File: config.mk
export PLATFORM = ihp-sg13g2
export DESIGN_NAME = fprint_compare_rx
export DESIGN_NICKNAME = d
export VERILOG_FILES = /design/src/rtl/fprint_compare_rx.sv
export SDC_FILE = /design/constraint.sdc
export NUM_CORES = 1
export LEC_CHECK = 0
export BUFFER_PORTS_ARGS = -buffer_cell sg13g2_buf_2
export CORE_UTILIZATION = 40
export CTS_CLUSTER_SIZE = 5
export DETAILED_ROUTE_END_ITERATION = 16
export GPL_ROUTABILITY_DRIVEN = 0
export REMOVE_ABC_BUFFERS = 1
export SYNTH_ARGS = -nofsm -noshare
export SYNTH_HDL_FRONTEND = slang
export SYNTH_SLANG_ARGS = --single-unit
File: constraint.sdc
create_clock -name clk -period 1.37 [get_ports clk]
set_clock_uncertainty 0.1 [all_clocks]
set_input_delay 0.2055 -clock clk [delete_from_list [all_inputs] [get_ports clk]]
set_output_delay 0.2055 -clock clk [all_outputs]
set_load 0.02 [all_outputs]
File: src/rtl/fprint_compare_rx.sv
// -----------------------------------------------------------------------------
// fprint_compare_rx
//   Comparator-side receiver for fingerprint traffic. Two Avalon-MM write-only
//   slave ports (core 0 / core 1) each feed a small FIFO of {task id,
//   fingerprint} entries. Entries are paired strictly in arrival order and
//   compared by a three-state FSM (IDLE -> LOAD -> CHECK). Each comparison
//   gives a one-cycle result pulse. A mismatch raises a sticky irq.
//
// Ports
//   clk, rst                  clock, asynchronous active-low reset
//   sN_write/address/writedata   core N write request (N = 0, 1)
//   sN_waitrequest            core N FIFO full (registered)
//   irq_ack                   clears irq and timeout
//   result_valid/match/task   one-cycle comparison result
//   mismatch_task             task id of first unacknowledged mismatch
//   match_count               matched-pair counter (wraps)
//   irq, timeout              sticky error flags
//
// Configuration
//   FPRINT_CMP_TIMEOUT_EN     when defined, an entry left unpaired for
//                             TIMEOUT_CYCLES cycles sets timeout and irq
//                             and flushes both FIFOs. When undefined,
//                             timeout is tied 0.
// -----------------------------------------------------------------------------
module fprint_compare_rx #(
    parameter int DATA_WIDTH     = 32,
    parameter int ADDR_WIDTH     = 27,
    parameter int TASK_BITS      = 4,
    parameter int FIFO_DEPTH     = 4,
    parameter int TIMEOUT_CYCLES = 1024
) (
    input  logic                  clk,
    input  logic                  rst,
    input  logic                  s0_write,
    input  logic [ADDR_WIDTH-1:0] s0_address,
    input  logic [DATA_WIDTH-1:0] s0_writedata,
    output logic                  s0_waitrequest,
    input  logic                  s1_write,
    input  logic [ADDR_WIDTH-1:0] s1_address,
    input  logic [DATA_WIDTH-1:0] s1_writedata,
    output logic                  s1_waitrequest,
    input  logic                  irq_ack,
    output logic                  result_valid,
    output logic                  result_match,
    output logic [TASK_BITS-1:0]  result_task,
    output logic [TASK_BITS-1:0]  mismatch_task,
    output logic [15:0]           match_count,
    output logic                  irq,
    output logic                  timeout
);

    localparam int EW = TASK_BITS + DATA_WIDTH;
    localparam int PW = $clog2(FIFO_DEPTH);
    localparam int CW = PW + 1;

    typedef enum logic [1:0] {S_IDLE, S_LOAD, S_CHECK} state_t;

    state_t         state_q, state_d;
    logic           pop;
    logic           flush;
    logic [1:0]     wr;
    logic [1:0]     full;
    logic [1:0]     empty;
    logic [EW-1:0]  entry [2];
    logic [EW-1:0]  head  [2];

    assign wr[0]    = s0_write;
    assign wr[1]    = s1_write;
    assign entry[0] = {s0_address[TASK_BITS+1:2], s0_writedata};
    assign entry[1] = {s1_address[TASK_BITS+1:2], s1_writedata};

    // Only the task-id field of the address is used.
    logic unused_addr_bits;
    assign unused_addr_bits = ^{s0_address[ADDR_WIDTH-1:TASK_BITS+2], s0_address[1:0],
                                s1_address[ADDR_WIDTH-1:TASK_BITS+2], s1_address[1:0]};

    // ---------------------------------------------------------------- FIFOs
    for (genvar g = 0; g < 2; g++) begin : g_fifo
        logic [EW-1:0] mem_q [FIFO_DEPTH];
        logic [PW-1:0] wptr_q, rptr_q;
        logic [CW-1:0] cnt_q, cnt_d;
        logic          full_q;
        logic          push;

        // Gated by the registered full flag, so a pop in the same cycle
        // never makes room for a push.
        assign push = wr[g] && !full_q;

        always_comb begin
            cnt_d = cnt_q;
            if (push && !pop)      cnt_d = cnt_q + CW'(1);
            else if (!push && pop) cnt_d = cnt_q - CW'(1);
        end

        // NOTE: storage has no reset; only pointers and count define validity,
        // which keeps the array as plain RAM.
        always_ff @(posedge clk) begin
            if (push) mem_q[wptr_q] <= entry[g];
        end

        always_ff @(posedge clk or negedge rst) begin
            if (!rst) begin
                wptr_q <= '0;
                rptr_q <= '0;
                cnt_q  <= '0;
                full_q <= 1'b0;
            end else if (flush) begin
                wptr_q <= '0;
                rptr_q <= '0;
                cnt_q  <= '0;
                full_q <= 1'b0;
            end else begin
                if (push) wptr_q <= wptr_q + PW'(1);
                if (pop)  rptr_q <= rptr_q + PW'(1);
                cnt_q  <= cnt_d;
                full_q <= (cnt_d == CW'(FIFO_DEPTH));
            end
        end

        assign full[g]  = full_q;
        assign empty[g] = (cnt_q == '0);
        assign head[g]  = mem_q[rptr_q];
    end

    assign s0_waitrequest = full[0];
    assign s1_waitrequest = full[1];

    // ------------------------------------------------------------------ FSM
    always_comb begin
        state_d = state_q;
        pop     = 1'b0;
        case (state_q)
            S_IDLE:  if (!empty[0] && !empty[1]) state_d = S_LOAD;
            S_LOAD: begin
                pop     = 1'b1;
                state_d = S_CHECK;
            end
            S_CHECK: state_d = S_IDLE;
            default: state_d = S_IDLE;
        endcase
    end

    // ---------------------------------------------------- compare / results
    logic [EW-1:0]        cmp0_q, cmp1_q;
    logic                 check, is_match, timeout_fire;
    logic                 res_valid_q, res_match_q, irq_q, irq_d;
    logic [TASK_BITS-1:0] res_task_q, mm_task_q, mm_task_d;
    logic [15:0]          match_cnt_q;

    assign check    = (state_q == S_CHECK);
    // Whole-entry equality covers both the task id and the fingerprint.
    assign is_match = (cmp0_q == cmp1_q);
    assign flush    = timeout_fire;

    always_comb begin
        irq_d     = irq_q;
        mm_task_d = mm_task_q;
        if (irq_ack) irq_d = 1'b0;
        // A new error in the same cycle as an acknowledge wins.
        if ((check && !is_match) || timeout_fire) irq_d = 1'b1;
        if (check && !is_match && !irq_q) mm_task_d = cmp0_q[EW-1:DATA_WIDTH];
    end

    always_ff @(posedge clk or negedge rst) begin
        if (!rst) begin
            state_q     <= S_IDLE;
            cmp0_q      <= '0;
            cmp1_q      <= '0;
            res_valid_q <= 1'b0;
            res_match_q <= 1'b0;
            res_task_q  <= '0;
            mm_task_q   <= '0;
            match_cnt_q <= '0;
            irq_q       <= 1'b0;
        end else begin
            state_q     <= state_d;
            res_valid_q <= check;
            irq_q       <= irq_d;
            mm_task_q   <= mm_task_d;
            if (pop) begin
                cmp0_q <= head[0];
                cmp1_q <= head[1];
            end
            if (check) begin
                res_match_q <= is_match;
                res_task_q  <= cmp0_q[EW-1:DATA_WIDTH];
                if (is_match) match_cnt_q <= match_cnt_q + 16'd1;
            end
        end
    end

    assign result_valid  = res_valid_q;
    assign result_match  = res_match_q;
    assign result_task   = res_task_q;
    assign mismatch_task = mm_task_q;
    assign match_count   = match_cnt_q;
    assign irq           = irq_q;

    // -------------------------------------------------------------- timeout
`ifdef FPRINT_CMP_TIMEOUT_EN
    localparam logic [15:0] TMO_LAST = 16'(TIMEOUT_CYCLES - 1);

    logic [15:0] tmo_cnt_q, tmo_cnt_d;
    logic        timeout_q, timeout_d;
    logic        tmo_run;

    // Counts only while one side waits for a partner and no compare is busy.
    assign tmo_run      = (empty[0] ^ empty[1]) && (state_q == S_IDLE);
    assign timeout_fire = tmo_run && (tmo_cnt_q == TMO_LAST);

    always_comb begin
        tmo_cnt_d = '0;
        if (tmo_run && !timeout_fire) tmo_cnt_d = tmo_cnt_q + 16'd1;
        timeout_d = timeout_q;
        if (irq_ack)      timeout_d = 1'b0;
        if (timeout_fire) timeout_d = 1'b1;
    end

    always_ff @(posedge clk or negedge rst) begin
        if (!rst) begin
            tmo_cnt_q <= '0;
            timeout_q <= 1'b0;
        end else begin
            tmo_cnt_q <= tmo_cnt_d;
            timeout_q <= timeout_d;
        end
    end

    assign timeout = timeout_q;
`else
    assign timeout_fire = 1'b0;
    assign timeout      = 1'b0;

    logic unused_tmo_cfg;
    assign unused_tmo_cfg = ^TIMEOUT_CYCLES;
`endif

endmodule

=== Word-level counts from Yosys, hierarchy flattened ===
Memories as Yosys holds them, arrays and structs flattened. A register that Yosys moved wholly into a read port is not among the register bits.
Cells that the tools add are included.

* Reductions and logical operators: 25
* Equal/unequal tests: 6
* Mux-type cells: 13
* Add/sub/neg operators: 9

{| class="wikitable"
|+ Operators with widths
! kind !! number
|-
| equality test 36 bit || 1
|-
| adder 16 x 1 -> 16 bit (second input constant) || 1
|-
| 2-to-1 mux 3 bit || 4
|-
| logical NOT 1 bit || 11
|-
| logical AND 1 bit || 9
|-
| adder 2 x 1 -> 2 bit (second input constant) || 4
|-
| 2-to-1 mux 1 bit || 7
|-
| adder 3 x 1 -> 3 bit (second input constant) || 2
|-
| equality test 3 bit (second input constant) || 2
|-
| logical NOT 3 bit || 2
|-
| subtractor 3 x 1 -> 3 bit (second input constant) || 2
|-
| one-hot mux 2 bit (2 select lines) || 1
|-
| equality test 2 x 1 -> 1 bit (second input constant) || 1
|-
| equality test 2 bit (second input constant) || 1
|-
| logical NOT 2 bit || 1
|-
| 2-to-1 mux 2 bit || 1
|-
| inequality test 2 bit (second input constant) || 1
|-
| AND reduction 2 bit || 1
|-
| nonzero test 2 bit || 1
|}

* Memories: 2
* Input bits: 123
* RAM bits: 288
* Flip-flop bits (word level): 45

{| class="wikitable"
|+ Memory list
! name !! words !! bits a word !! read ports !! clocked after memory_dff !! wr ports !! RTL line !! source
|-
| g_fifo[0].mem_q || 4 || 36 || 1 || 1 || 1 || 79 || <nowiki>logic [EW-1:0] mem_q [FIFO_DEPTH];</nowiki>
|-
| g_fifo[1].mem_q || 4 || 36 || 1 || 1 || 1 || 79 ||
|}

=== Depth between registers and ports, before layout ===
Gate-level depths: netlist of run 1.

* Depth after elaboration: 7
* Depth in mapped cells: 8
* Depth with buffers taken out: 7

=== Worst setup path before layout of run 1 ===
No wires, ideal clock.

* Kind: flip-flop to flip-flop
* Start: register match_cnt_q[0], in the netlist match_count[0]
* End: register match_cnt_q[14], in the netlist match_count[14]
* Cell stages (with the launch flop): 8
* Setup time: 0.125 ns
* Setup slack: -0.227 ns
* Data arrival time: 1.372 ns
* Data required time: 1.145 ns
* Path through: dfrbpq_1 > and4_1 > buf_8 > and4_2 > nand4_1 > nor4_2 > nand4_1 > xnor2_1

* Cells in the longest elaborated chain, start to end: 1

{| class="wikitable"
|+ Ends and longest elaborated chain
! what !! RTL line !! source
|-
| start: declaration || 148 || <nowiki>logic [15:0] match_cnt_q;</nowiki>
|-
| start signal: assignment || 187 || <nowiki>if (is_match) match_cnt_q <= match_cnt_q + 16'd1;</nowiki>
|-
| adder 16 x 1 -> 16 bit || 187 ||
|}

Every way passes these cells.
A chain may end at the register's enable or synchronous reset.

=== Worst setup path after layout of run 1 ===
* Start: register cmp0_q[31], read port of g_fifo[0].mem_q
* End: register match_cnt_q[9], in the netlist match_count[9]

* Cells in the longest elaborated chain, start to end: 2

{| class="wikitable"
|+ Ends and longest elaborated chain
! what !! RTL line !! source
|-
| start: declaration || 144 || <nowiki>logic [EW-1:0] cmp0_q, cmp1_q;</nowiki>
|-
| equality test 36 bit || 152 || <nowiki>assign is_match = (cmp0_q == cmp1_q);</nowiki>
|-
| AND reduction 2 bit (no line) || - ||
|}

Every way passes these cells.

==> metrics.csv, run 1 <==
stage,metric,value,unit
cts,cts_tree,done,
worst_setup_path,ff2ff_path_depth,9,
global_routing,grt_pass1_wl,82.8,mm
power_and_ir_drop,p_seq_share,46.9,%
synthesis,syn_inst,1065,
worst_setup_path,crit_family,simple AND/OR/NAND/NOR gates,
global_routing,grt_max_degree,17,
min_path,hold_end,g_fifo[1].mem_q[0][35],
floorplan,n_tap_cell,0,
worst_setup_path,crit_path_cell_trace,xor2_1 -> nor4_2 -> nand4_1 -> buf_4 -> nor4_2 -> buf_8 -> buf_1 -> buf_8 -> xor2_1,
route,drt-initial-drc-count,327,
synthesis,ys_ff_latch,405,
cts,clock_sinks,405,
timing,setup_viol,22,
worst_setup_path,reg2reg_to,match_count[9],
route,via_per_inst,5.57,
floorplan,ios,153,
cts,cts_max_path_buffers,3,
timing,finalHoldViolations,0,
cts,htreeDepth,4,
power_and_ir_drop,pwr-share-comb,23.6,%
timing,rsz0062_at_grt,yes,
floorplan,fp.dieW,316,um
power_and_ir_drop,p_leak,2570,nW
place,hpwl,39.5,mm
worst_setup_path,endpoint_kind,flop,
worst_setup_path,worst-path-buf-inv,4,
power_and_ir_drop,peakVddDrop,12900,uV
synthesis,yosysSeqAreaShare,62.9,%
synthesis,avgSynthCellArea,29.6,um^2
synthesis,synth_warnings,1,
floorplan,row_count,73,
flow_run,drv_cap,0,
timing,setup_ws,-269,ps
cells_and_area,area_growth,36.1,%
synthesis,ys_types,31,
worst_setup_path,path_max_fanout,7,
worst_setup_path,r2r-start,cmp0_q[31],
timing,worst_pin_slew,282,ps
worst_setup_path,crit_arrival,1730,ps
floorplan,design.core.area,77400,um^2
route,wire_per_inst,30.0,um
global_routing,antenna_found_initial,0,
worst_setup_path,crit_type,flop to flop,
global_routing,overflow,0,
min_path,holdCritPathClass,input port to flop,
worst_setup_path,required,1470,ps
global_routing,grt_use_total,7.13,%
timing,fin_crit,1640,ps
global_routing,grt_pass1_vias,11500,
synthesis,synthFlopType,dfrbpq_1,
timing,max_slew_margin,88.8,%
power_and_ir_drop,power_switching,11.2,mW
floorplan,design.die.area,99800,um^2
worst_setup_path,crit_path_max_incr_delay,230,ps
timing,max_freq,0.610,GHz
timing,tns,-4060,ps
power_and_ir_drop,p_total,55.7,mW
worst_setup_path,reg2reg_setup_slack,-270,ps
timing,period_share,120,%
outcome,failed_checks,"max-fanout violations, negative setup slack",
cts,clk_pin_slew,20,ps
route,dr_total_vias,10000,
worst_setup_path,slowest_stage,nand4_1,
timing,drv_fanout,1,
cts,cts_buffers,98,
cells_and_area,n_antenna_cell,0,
power_and_ir_drop,p_clk_share,29.5,%
floorplan,start_util,40.8,%
power_and_ir_drop,p_int,44.4,mW
route,ant_nets,0,
cts,insertion_delay,320,ps
power_and_ir_drop,p_per_area,1300,nW/um^2
synthesis,netlist_area,31600,um^2
outcome,status,finished with violations,
cts,cts-root-buf,buf_16,
route,drc,0,
worst_setup_path,startpoint_type,flop,
cells_and_area,finalNetCount,1906,
min_path,hold_path_depth,2,
floorplan,die_h,316,um
min_path,min_from,s1_address[5],
timing,slew_viol_final,0,
cells_and_area,layout-drive-gt1-share,17.8,%
power_and_ir_drop,switching_share,20.2,%
route,drt-total-wl,54.0,mm
place,port_buffers,105,
place,preCtsSetupSlack,-359,ps
route,drtPass1Iterations,4,
==> kinds of logic (layout without fill, tap and decap cells) <==
group	Yosys count	in the layout	share of synthesized area, %
other	2	289	0.0460
AND/OR/NAND/NOR	71	71	2.10
AO/OA/AOI/OAI	8	8	0.258
buffers and inverters	72	516	1.80
XOR/XNOR	67	67	3.08
multiplexers	440	440	29.8
flip-flops	405	405	62.9
==> metal layers <==
layer   part of all wire (%)  global-route usage (%)  routed length (um)  up-vias
Metal5                     0                       0                   0        -
Metal1                     -                       -                   -     5494
Metal3                    45                    11.9               24400       60
Metal4                   1.0                  0.0512                 561        0
Metal2                    54                    17.0               29000     4454
==> area by class of cell <==
class                      count  area, um^2
sequential                   405       19800
multi-input combinational    586       11200
fill                        3714       34400
inverter                       5        29.0
tie                          289        2100
clock buffer                 113        5130
timing repair buffer         398        4640
==> state kept, by name, indices dropped and copies added, names as in the netlist <==
name	count
g_fifo.rptr_q	4
s1_waitrequest	1
result_match	1
result_task	4
s0_waitrequest	1
g_fifo.cnt_q	6
cmp0_q	36
g_fifo.mem_q	288
irq	1
mismatch_task	4
g_fifo.wptr_q	4
cmp1_q	36
result_valid	1
match_count	16
state_q	2
==> worst reg2reg max path: stages (launching register included) <==
cell	delay, ps
dfrbpq_2	180
xor2_1	120
nor4_2	180
nand4_1	230
buf_4	150
nor4_2	180
buf_8	130
buf_1	90
buf_8	80
xor2_1	80
==> through the flow <==
stage | hold slack (ps) | util, % | instance area, um^2 | cells
2_1_floorplan | 152 | - | 33100 | 1285
3_3_place_gp | 165 | 47.1 | 36400 | 1604
3_5_place_dp | 168 | 47.1 | 36400 | 1605
4_1_cts | 2.38 | 55.4 | 42900 | 1795
5_1_grt | 7.10 | 55.5 | 43000 | 1796
6_report | 33.0 | 55.5 | 43000 | 1796
==> repair_timing <==
item | CTS | global route
gates resized for setup | 16 | 7
setup buffers | 5 | 1
hold endpoints to repair | 277 | 0
hold buffers | 72 | 0
endpoints found under the setup margin | 22 | 22
pin swaps | 12 | 4
==> cell usage after synthesis (all sizes together) (2+ instances only) <==
library cell	instances	area share (%)
a22oi	3	0.10
and2	4	0.11
and4	2	0.098
buf	67	1.7
dfrbpq	405	63
inv	5	0.092
mux2	368	21
mux4	72	8.7
nand2	10	0.23
nand2b	6	0.17
nand3	6	0.17
nand4	6	0.21
nor2	12	0.28
nor2b	2	0.057
nor3	9	0.26
nor4	12	0.45
o21ai	3	0.086
xnor2	28	1.3
xor2	39	1.8
==> worst max-delay path by stage <==
stage          slack, ps  cells past startpoint                     to            from
2_1_floorplan      -1310                      3  g_fifo[0].mem_q[0][0]  s0_waitrequest
3_3_place_gp        -320                      8        match_count[14]      cmp0_q[21]
3_5_place_dp        -360                      8        match_count[14]      cmp0_q[13]
4_1_cts             -300                      8        match_count[14]      cmp0_q[15]
5_1_grt             -420                      8        match_count[15]      cmp0_q[31]
6_report            -270                      9         match_count[9]      cmp0_q[31]
==> layout by cell type, fill, tap and decap left out, drive strengths merged <==
master | Yosys | layout
a21o | 1 | 1
a21oi | 1 | 1
a22oi | 3 | 3
and2 | 4 | 4
and3 | 1 | 1
and4 | 2 | 2
buf | 67 | 439
dfrbpq | 405 | 405
dlygate4sd3 | 0 | 72
inv | 5 | 5
mux2 | 368 | 368
mux4 | 72 | 72
nand2 | 10 | 10
nand2b | 6 | 6
nand3 | 6 | 6
nand4 | 6 | 6
nor2 | 12 | 12
nor2b | 2 | 2
nor3 | 9 | 9
nor4 | 12 | 12
o21ai | 3 | 3
or2 | 1 | 1
tiehi | 1 | 288
tielo | 1 | 1
xnor2 | 28 | 28
xor2 | 39 | 39
==> power groups by stage <==
stage,registers (mW),logic (mW),clock network (mW)
2_1_floorplan,26.1,9.72,0
3_3_place_gp,26.1,12.9,0
4_1_cts,26.2,13.4,16.5
3_5_place_dp,26.3,13.0,0
6_report,26.1,13.2,16.4
5_1_grt,26.6,14.2,17.0
(Power assumes the default switching activity.)
==> inputs of run 2 (changes only) <==
Settings changed: CORE_ASPECT_RATIO from default to 1.2, SETUP_SLACK_MARGIN from default to 0.1.
==> run 2 against run 1 <==
Effect of this change:
- the run still ends with max-fanout violations, negative setup slack unresolved
- sequential power hardly changed
- final area is 0.14% higher
- critical endpoint is now match_count[6]
- hold slack better by 45 ps
- largest power group unchanged
- via count is 0.69% higher
- first-iteration DRC count is 26% higher
==> metrics.csv, run 2 (same netlist as run 1, synthesis figures left out) <==
stage,metric,value,unit
cells_and_area,stdcell_count,1796,
route,via_per_inst,5.61,
place,place_area,36400,um^2
cts,cts_max_path_buffers,3,
route,drc,0,
power_and_ir_drop,peakVddDrop,14500,uV
floorplan,design.core.area,78300,um^2
place,port_buffers,105,
cts,cts_buffers,98,
worst_setup_path,path_max_fanout,8,
cells_and_area,finalNetCount,1906,
global_routing,grt_pass1_vias,11400,
place,placed_cells,1604,
worst_setup_path,startpoint_type,flop,
timing,max_freq,0.629,GHz
global_routing,grt_max_degree,17,
cells_and_area,mostFrequentLayoutCells,"dfrbpq_1 (401), mux2_1 (368), tiehi (288)",
route,dr_total_vias,10100,
floorplan,n_tap_cell,0,
cells_and_area,n_fill_cell,3819,
floorplan,die_h,343,um
route,drt-initial-drc-count,413,
worst_setup_path,required,1470,ps
power_and_ir_drop,p_per_area,1290,nW/um^2
cells_and_area,layout_commonest_cell,dfrbpq_1,
floorplan,fp.dieW,291,um
floorplan,design.die.area,99900,um^2
cells_and_area,final_util,54.9,%
timing,finalHoldViolations,0,
timing,slew_viol_final,0,
place,preCtsSetupSlack,-323,ps
cells_and_area,largest_reg_flops,288,
global_routing,grt_pass1_wl,83.5,mm
cts,insertion_delay,330,ps
route,ant_nets,0,
floorplan,ios,153,
outcome,status,finished with violations,
cts,clock_sinks,405,
timing,setup_viol,21,
place,hpwl,39.3,mm
cts,cts_tree,done,
route,drt-total-wl,54.6,mm
worst_setup_path,endpoint_kind,flop,
floorplan,row_count,81,
worst_setup_path,crit_type,flop to flop,
timing,period_share,116,%
worst_setup_path,crit_arrival,1690,ps
cells_and_area,layout-drive-gt1-share,19.5,%
outcome,failed_checks,"max-fanout violations, negative setup slack",
timing,tns,-3490,ps
timing,drv_fanout,1,
global_routing,overflow,0,
worst_setup_path,reg2reg_setup_slack,-220,ps
timing,fin_hold_ws,78.0,ps
power_and_ir_drop,p_total,55.7,mW
flow_run,drv_cap,0,
route,wire_per_inst,30.4,um
timing,fin_crit,1590,ps
cells_and_area,top_regs,"g_fifo.mem_q: 288 flops, cmp0_q: 36 flops, cmp1_q: 36 flops",
cts,cts-root-buf,buf_16,
timing,setup_ws,-220,ps
route,drtPass1Iterations,4,
cells_and_area,fin_area,43000,um^2
power_and_ir_drop,p_leak,2620,nW
timing,max_slew_margin,91.2,%
cts,htreeDepth,4,
cells_and_area,area_growth,36.3,%
global_routing,grt_use_total,7.23,%
cells_and_area,n_antenna_cell,0,
timing,worst_pin_slew,220,ps
cells_and_area,largest-register,g_fifo.mem_q,
floorplan,start_util,40.3,%
timing,rsz0062_at_grt,yes,
min_path,holdCritPathClass,input port to flop,
cts,clk_pin_slew,20,ps
global_routing,antenna_found_initial,0,
run 2: cell count changes in the layout (fill, tap and decap cells not counted), moves of 4 or more:
cell / delta
nor3_1: -4
buf_2: +20
nor3_2: +4
buf_1: -21
run 2: final cells by class:
type                            count  area, um^2  area share (%)
Clock buffer                      113        5130            11.9
Inverter                            5        30.8          0.0717
Multi-Input combinational cell    586       11300            26.2
Sequential cell                   405       19800            46.1
Tie cell                          289        2100            4.88
Timing Repair Buffer              398        4640            10.8
run 2: what timing repair did:
action                                 CTS  global route
setup buffers                            3             2
setup endpoints to repair               54           208
pin swaps                               18             6
gates cloned                             0             0
hold buffers                            73             1
gates resized for setup                 18            20
endpoints found under the hold margin  289             1
run 2: path summary, 6_finish.rpt:
kind                            start             endpoint  cells past startpoint
setup / recovery            cmp1_q[1]       match_count[6]                      9
hold / removal               s1_write  g_fifo[1].wptr_q[1]                      4
setup reg to reg            cmp1_q[1]       match_count[6]                      9
hold reg to reg            state_q[0]           state_q[0]                      1
max in group asynchronous         rst           cmp0_q[20]                      3
min in group asynchronous         rst           cmp1_q[14]                      1
run 2: layer usage:
| metal | global-route usage (%) | vias to the layer above | wire length [um] |
|---|---|---|---|
| Metal1 | - | 5475 | - |
| Metal2 | 18.2 | 4559 | 30800 |
| Metal3 | 11.4 | 39 | 23700 |
| Metal4 | 0 | 4 | 169 |
| Metal5 | 0 | - | 10 |
run 2: power breakdown:
part | switching [mW] | internal [mW] | total, mW
Clock | 4.46 | 11.9 | 16.4
Combinational | 4.66 | 8.57 | 13.2
Sequential | 2.01 | 24.1 | 26.1
Total | 11.1 | 44.5 | 55.7
run 2: critical path: stages (launching register included):
cell and delay, ps:
dfrbpq_2 180, xor2_1 110, nor4_2 200, buf_2 130, nand4_1 110, buf_4 130, nor4_2 100, buf_4 160
nand4_1 120, xnor2_1 130
==> inputs of run 3 (changes only) <==
Settings changed: CELL_PAD_IN_SITES_DETAIL_PLACEMENT from default to 0, CELL_PAD_IN_SITES_GLOBAL_PLACEMENT from default to 1, HOLD_SLACK_MARGIN from default to 0.02, PLACE_DENSITY_LB_ADDON from default to 0.1.
==> run 3 against run 2 <==
Effect of this change:
- the run still ends with max-fanout violations, negative setup slack unresolved
- sequential share of layout area decreased by 0.25 points
- global-route usage about the same
- critical path type unchanged
- first-iteration DRC count decreased by 26%
- non-clock buffer count increased by 15
- critical endpoint is now mismatch_task[2]
- setup slack got worse by 88 ps
- final cell count increased by 0.84%
- largest power group unchanged
- clock power about the same
- final area increased by 0.54%
- total power about the same
==> metrics.csv, run 3 (same netlist as run 1, synthesis figures left out) <==
stage,metric,value,unit
cells_and_area,n_antenna_cell,0,
worst_setup_path,worst-path-buf-inv,5,
min_path,hold_path_depth,4,
min_path,holdCritPathClass,input port to flop,
route,drt-total-wl,54.6,mm
floorplan,design.die.area,99900,um^2
cells_and_area,layout_commonest_cell,dfrbpq_1,
cells_and_area,area_growth,37.0,%
floorplan,start_util,40.3,%
cells_and_area,stdcell_count,1811,
power_and_ir_drop,p_per_area,1290,nW/um^2
worst_setup_path,crit_arrival,1780,ps
cells_and_area,final_util,55.2,%
route,route.metal3.wl,25.2,mm
route,metal4_length,102,um
power_and_ir_drop,peakVddDrop,20900,uV
worst_setup_path,crit_family,buffers and inverters,
cts,cts-root-buf,buf_16,
place,port_buffers,105,
cts,cts_buffers,98,
floorplan,fp.dieW,291,um
timing,setup_viol,22,
worst_setup_path,required,1480,ps
outcome,status,finished with violations,
cts,htreeDepth,4,
global_routing,grt_use_total,7.26,%
worst_setup_path,reg2reg_setup_slack,-310,ps
cells_and_area,n_fill_cell,3895,
floorplan,die_h,343,um
route,wire_per_inst,30.2,um
timing,max_freq,0.596,GHz
worst_setup_path,crit_path_cell_trace,xor2_1 -> nor4_2 -> buf_2 -> nand4_1 -> buf_4 -> buf_1 -> buf_8 -> o21ai_1 -> buf_2 -> mux2_1,
cells_and_area,largest-register,g_fifo.mem_q,
timing,max_slew_margin,88.2,%
cells_and_area,finalNetCount,1921,
floorplan,ios,153,
place,hpwl,39.7,mm
global_routing,grt_max_degree,17,
global_routing,overflow,0,
power_and_ir_drop,p_leak,2600,nW
worst_setup_path,startpoint_type,flop,
cells_and_area,largest_reg_flops,288,
timing,rsz0062_at_grt,yes,
floorplan,design.core.area,78300,um^2
cells_and_area,layout-drive-gt1-share,19.3,%
worst_setup_path,crit_type,flop to flop,
timing,drv_fanout,1,
route,dr_total_vias,10000,
timing,worst_pin_slew,297,ps
cells_and_area,fin_area,43200,um^2
place,preCtsSetupSlack,-471,ps
global_routing,grt_pass1_wl,83.7,mm
global_routing,antenna_found_initial,0,
cts,clock_sinks,405,
cts,insertion_delay,320,ps
cts,clk_pin_slew,20,ps
floorplan,n_tap_cell,0,
worst_setup_path,slowest_stage,nand4_1,
global_routing,grt_pass1_vias,11600,
cts,cts_max_path_buffers,3,
worst_setup_path,critPathMostFrequentCell,buf_2,
worst_setup_path,reg2reg_to,mismatch_task[2],
worst_setup_path,ff2ff_path_depth,10,
floorplan,row_count,81,
timing,setup_ws,-308,ps
route,via_per_inst,5.54,
worst_setup_path,crit_path_max_incr_delay,210,ps
outcome,failed_checks,"max-fanout violations, negative setup slack",
flow_run,drv_cap,0,
worst_setup_path,path_max_fanout,4,
cts,cts_tree,done,
route,drt-metal2-wl,29.3,mm
min_path,hold_end,g_fifo[1].wptr_q[0],
worst_setup_path,r2r-start,cmp0_q[0],
place,placed_cells,1617,
route,drt-initial-drc-count,305,
cells_and_area,top_regs,"g_fifo.mem_q: 288 flops, cmp0_q: 36 flops, cmp1_q: 36 flops",
timing,period_share,122,%
route,drc,0,
cells_and_area,mostFrequentLayoutCells,"dfrbpq_1 (403), mux2_1 (368), tiehi (288)",
timing,fin_crit,1680,ps
route,drtPass1Iterations,4,
min_path,min_from,s1_write,
timing,slew_viol_final,0,
place,place_area,36600,um^2
route,ant_nets,0,
worst_setup_path,endpoint_kind,flop,
timing,finalHoldViolations,0,
-- run 3: cell count changes in the layout (fill, tap and decap cells not counted), moves of 2 or more --
cell      delta
buf_4        +3
buf_2        -8
buf_8        +6
buf_1       +14
dfrbpq_2     -2
dfrbpq_1     +2
-- run 3: metal layers --
| layer | vias up | track usage [%] | share of wire (%) |
|---|---|---|---|
| Metal1 | 5520 | - | - |
| Metal2 | 4474 | 17.2 | 54 |
| Metal3 | 31 | 12.3 | 46 |
| Metal4 | 2 | 0 | 0.19 |
| Metal5 | - | 0 | 0.0092 |
-- run 3: layout make-up --
type / instances / area, um^2 / share of cell area [%]
flip-flops and latches: 405 / 19800 / 45.9
multi-input cells: 586 / 11300 / 26.1
clock buffers: 113 / 5130 / 11.9
repair buffers: 413 / 4880 / 11.3
tie cells: 289 / 2100 / 4.85
inverters: 5 / 29.0 / 0.0671
-- run 3: worst max path at each step --
stage,start,endpoint,slack [ps],depth (start not counted)
final,cmp0_q[0],mismatch_task[2],-310,10
after global routing,cmp0_q[0],match_count[15],-470,9
after CTS,cmp0_q[0],match_count[15],-340,9
after detailed placement,cmp0_q[29],match_count[3],-470,8
after global placement,cmp0_q[0],match_count[3],-400,9
after floorplan,s0_waitrequest,g_fifo[0].mem_q[0][0],-1310,3
-- run 3: tightest hold or removal path: stages --
cell and delay [ps]:
buf_2 80, nand2b_2 60, buf_1 80, xnor2_1 50
-- run 3: metrics by stage --
step	hold slack (ps)	power, mW	TNS, ps
2_1_floorplan	152	35.8	-360960
3_3_place_gp	170	39.2	-7520
3_5_place_dp	172	39.4	-8820
4_1_cts	38.7	56.1	-6680
5_1_grt	66.8	58.0	-9230
6_report	85.4	55.7	-5250
-- run 3: timing repair --
item,in CTS,in global routing
gates cloned,0,0
endpoints found under the hold margin,289,0
resized for setup,19,21
endpoints found under the setup margin,122,147
setup buffers,3,5
pin swaps,12,6
hold buffers,73,0
-- run 3: power breakdown --
part           internal (mW)  switching [mW]  total (mW)
Clock                   11.9            4.44        16.4
Sequential              24.0            1.99        26.0
Combinational           8.67            4.61        13.3
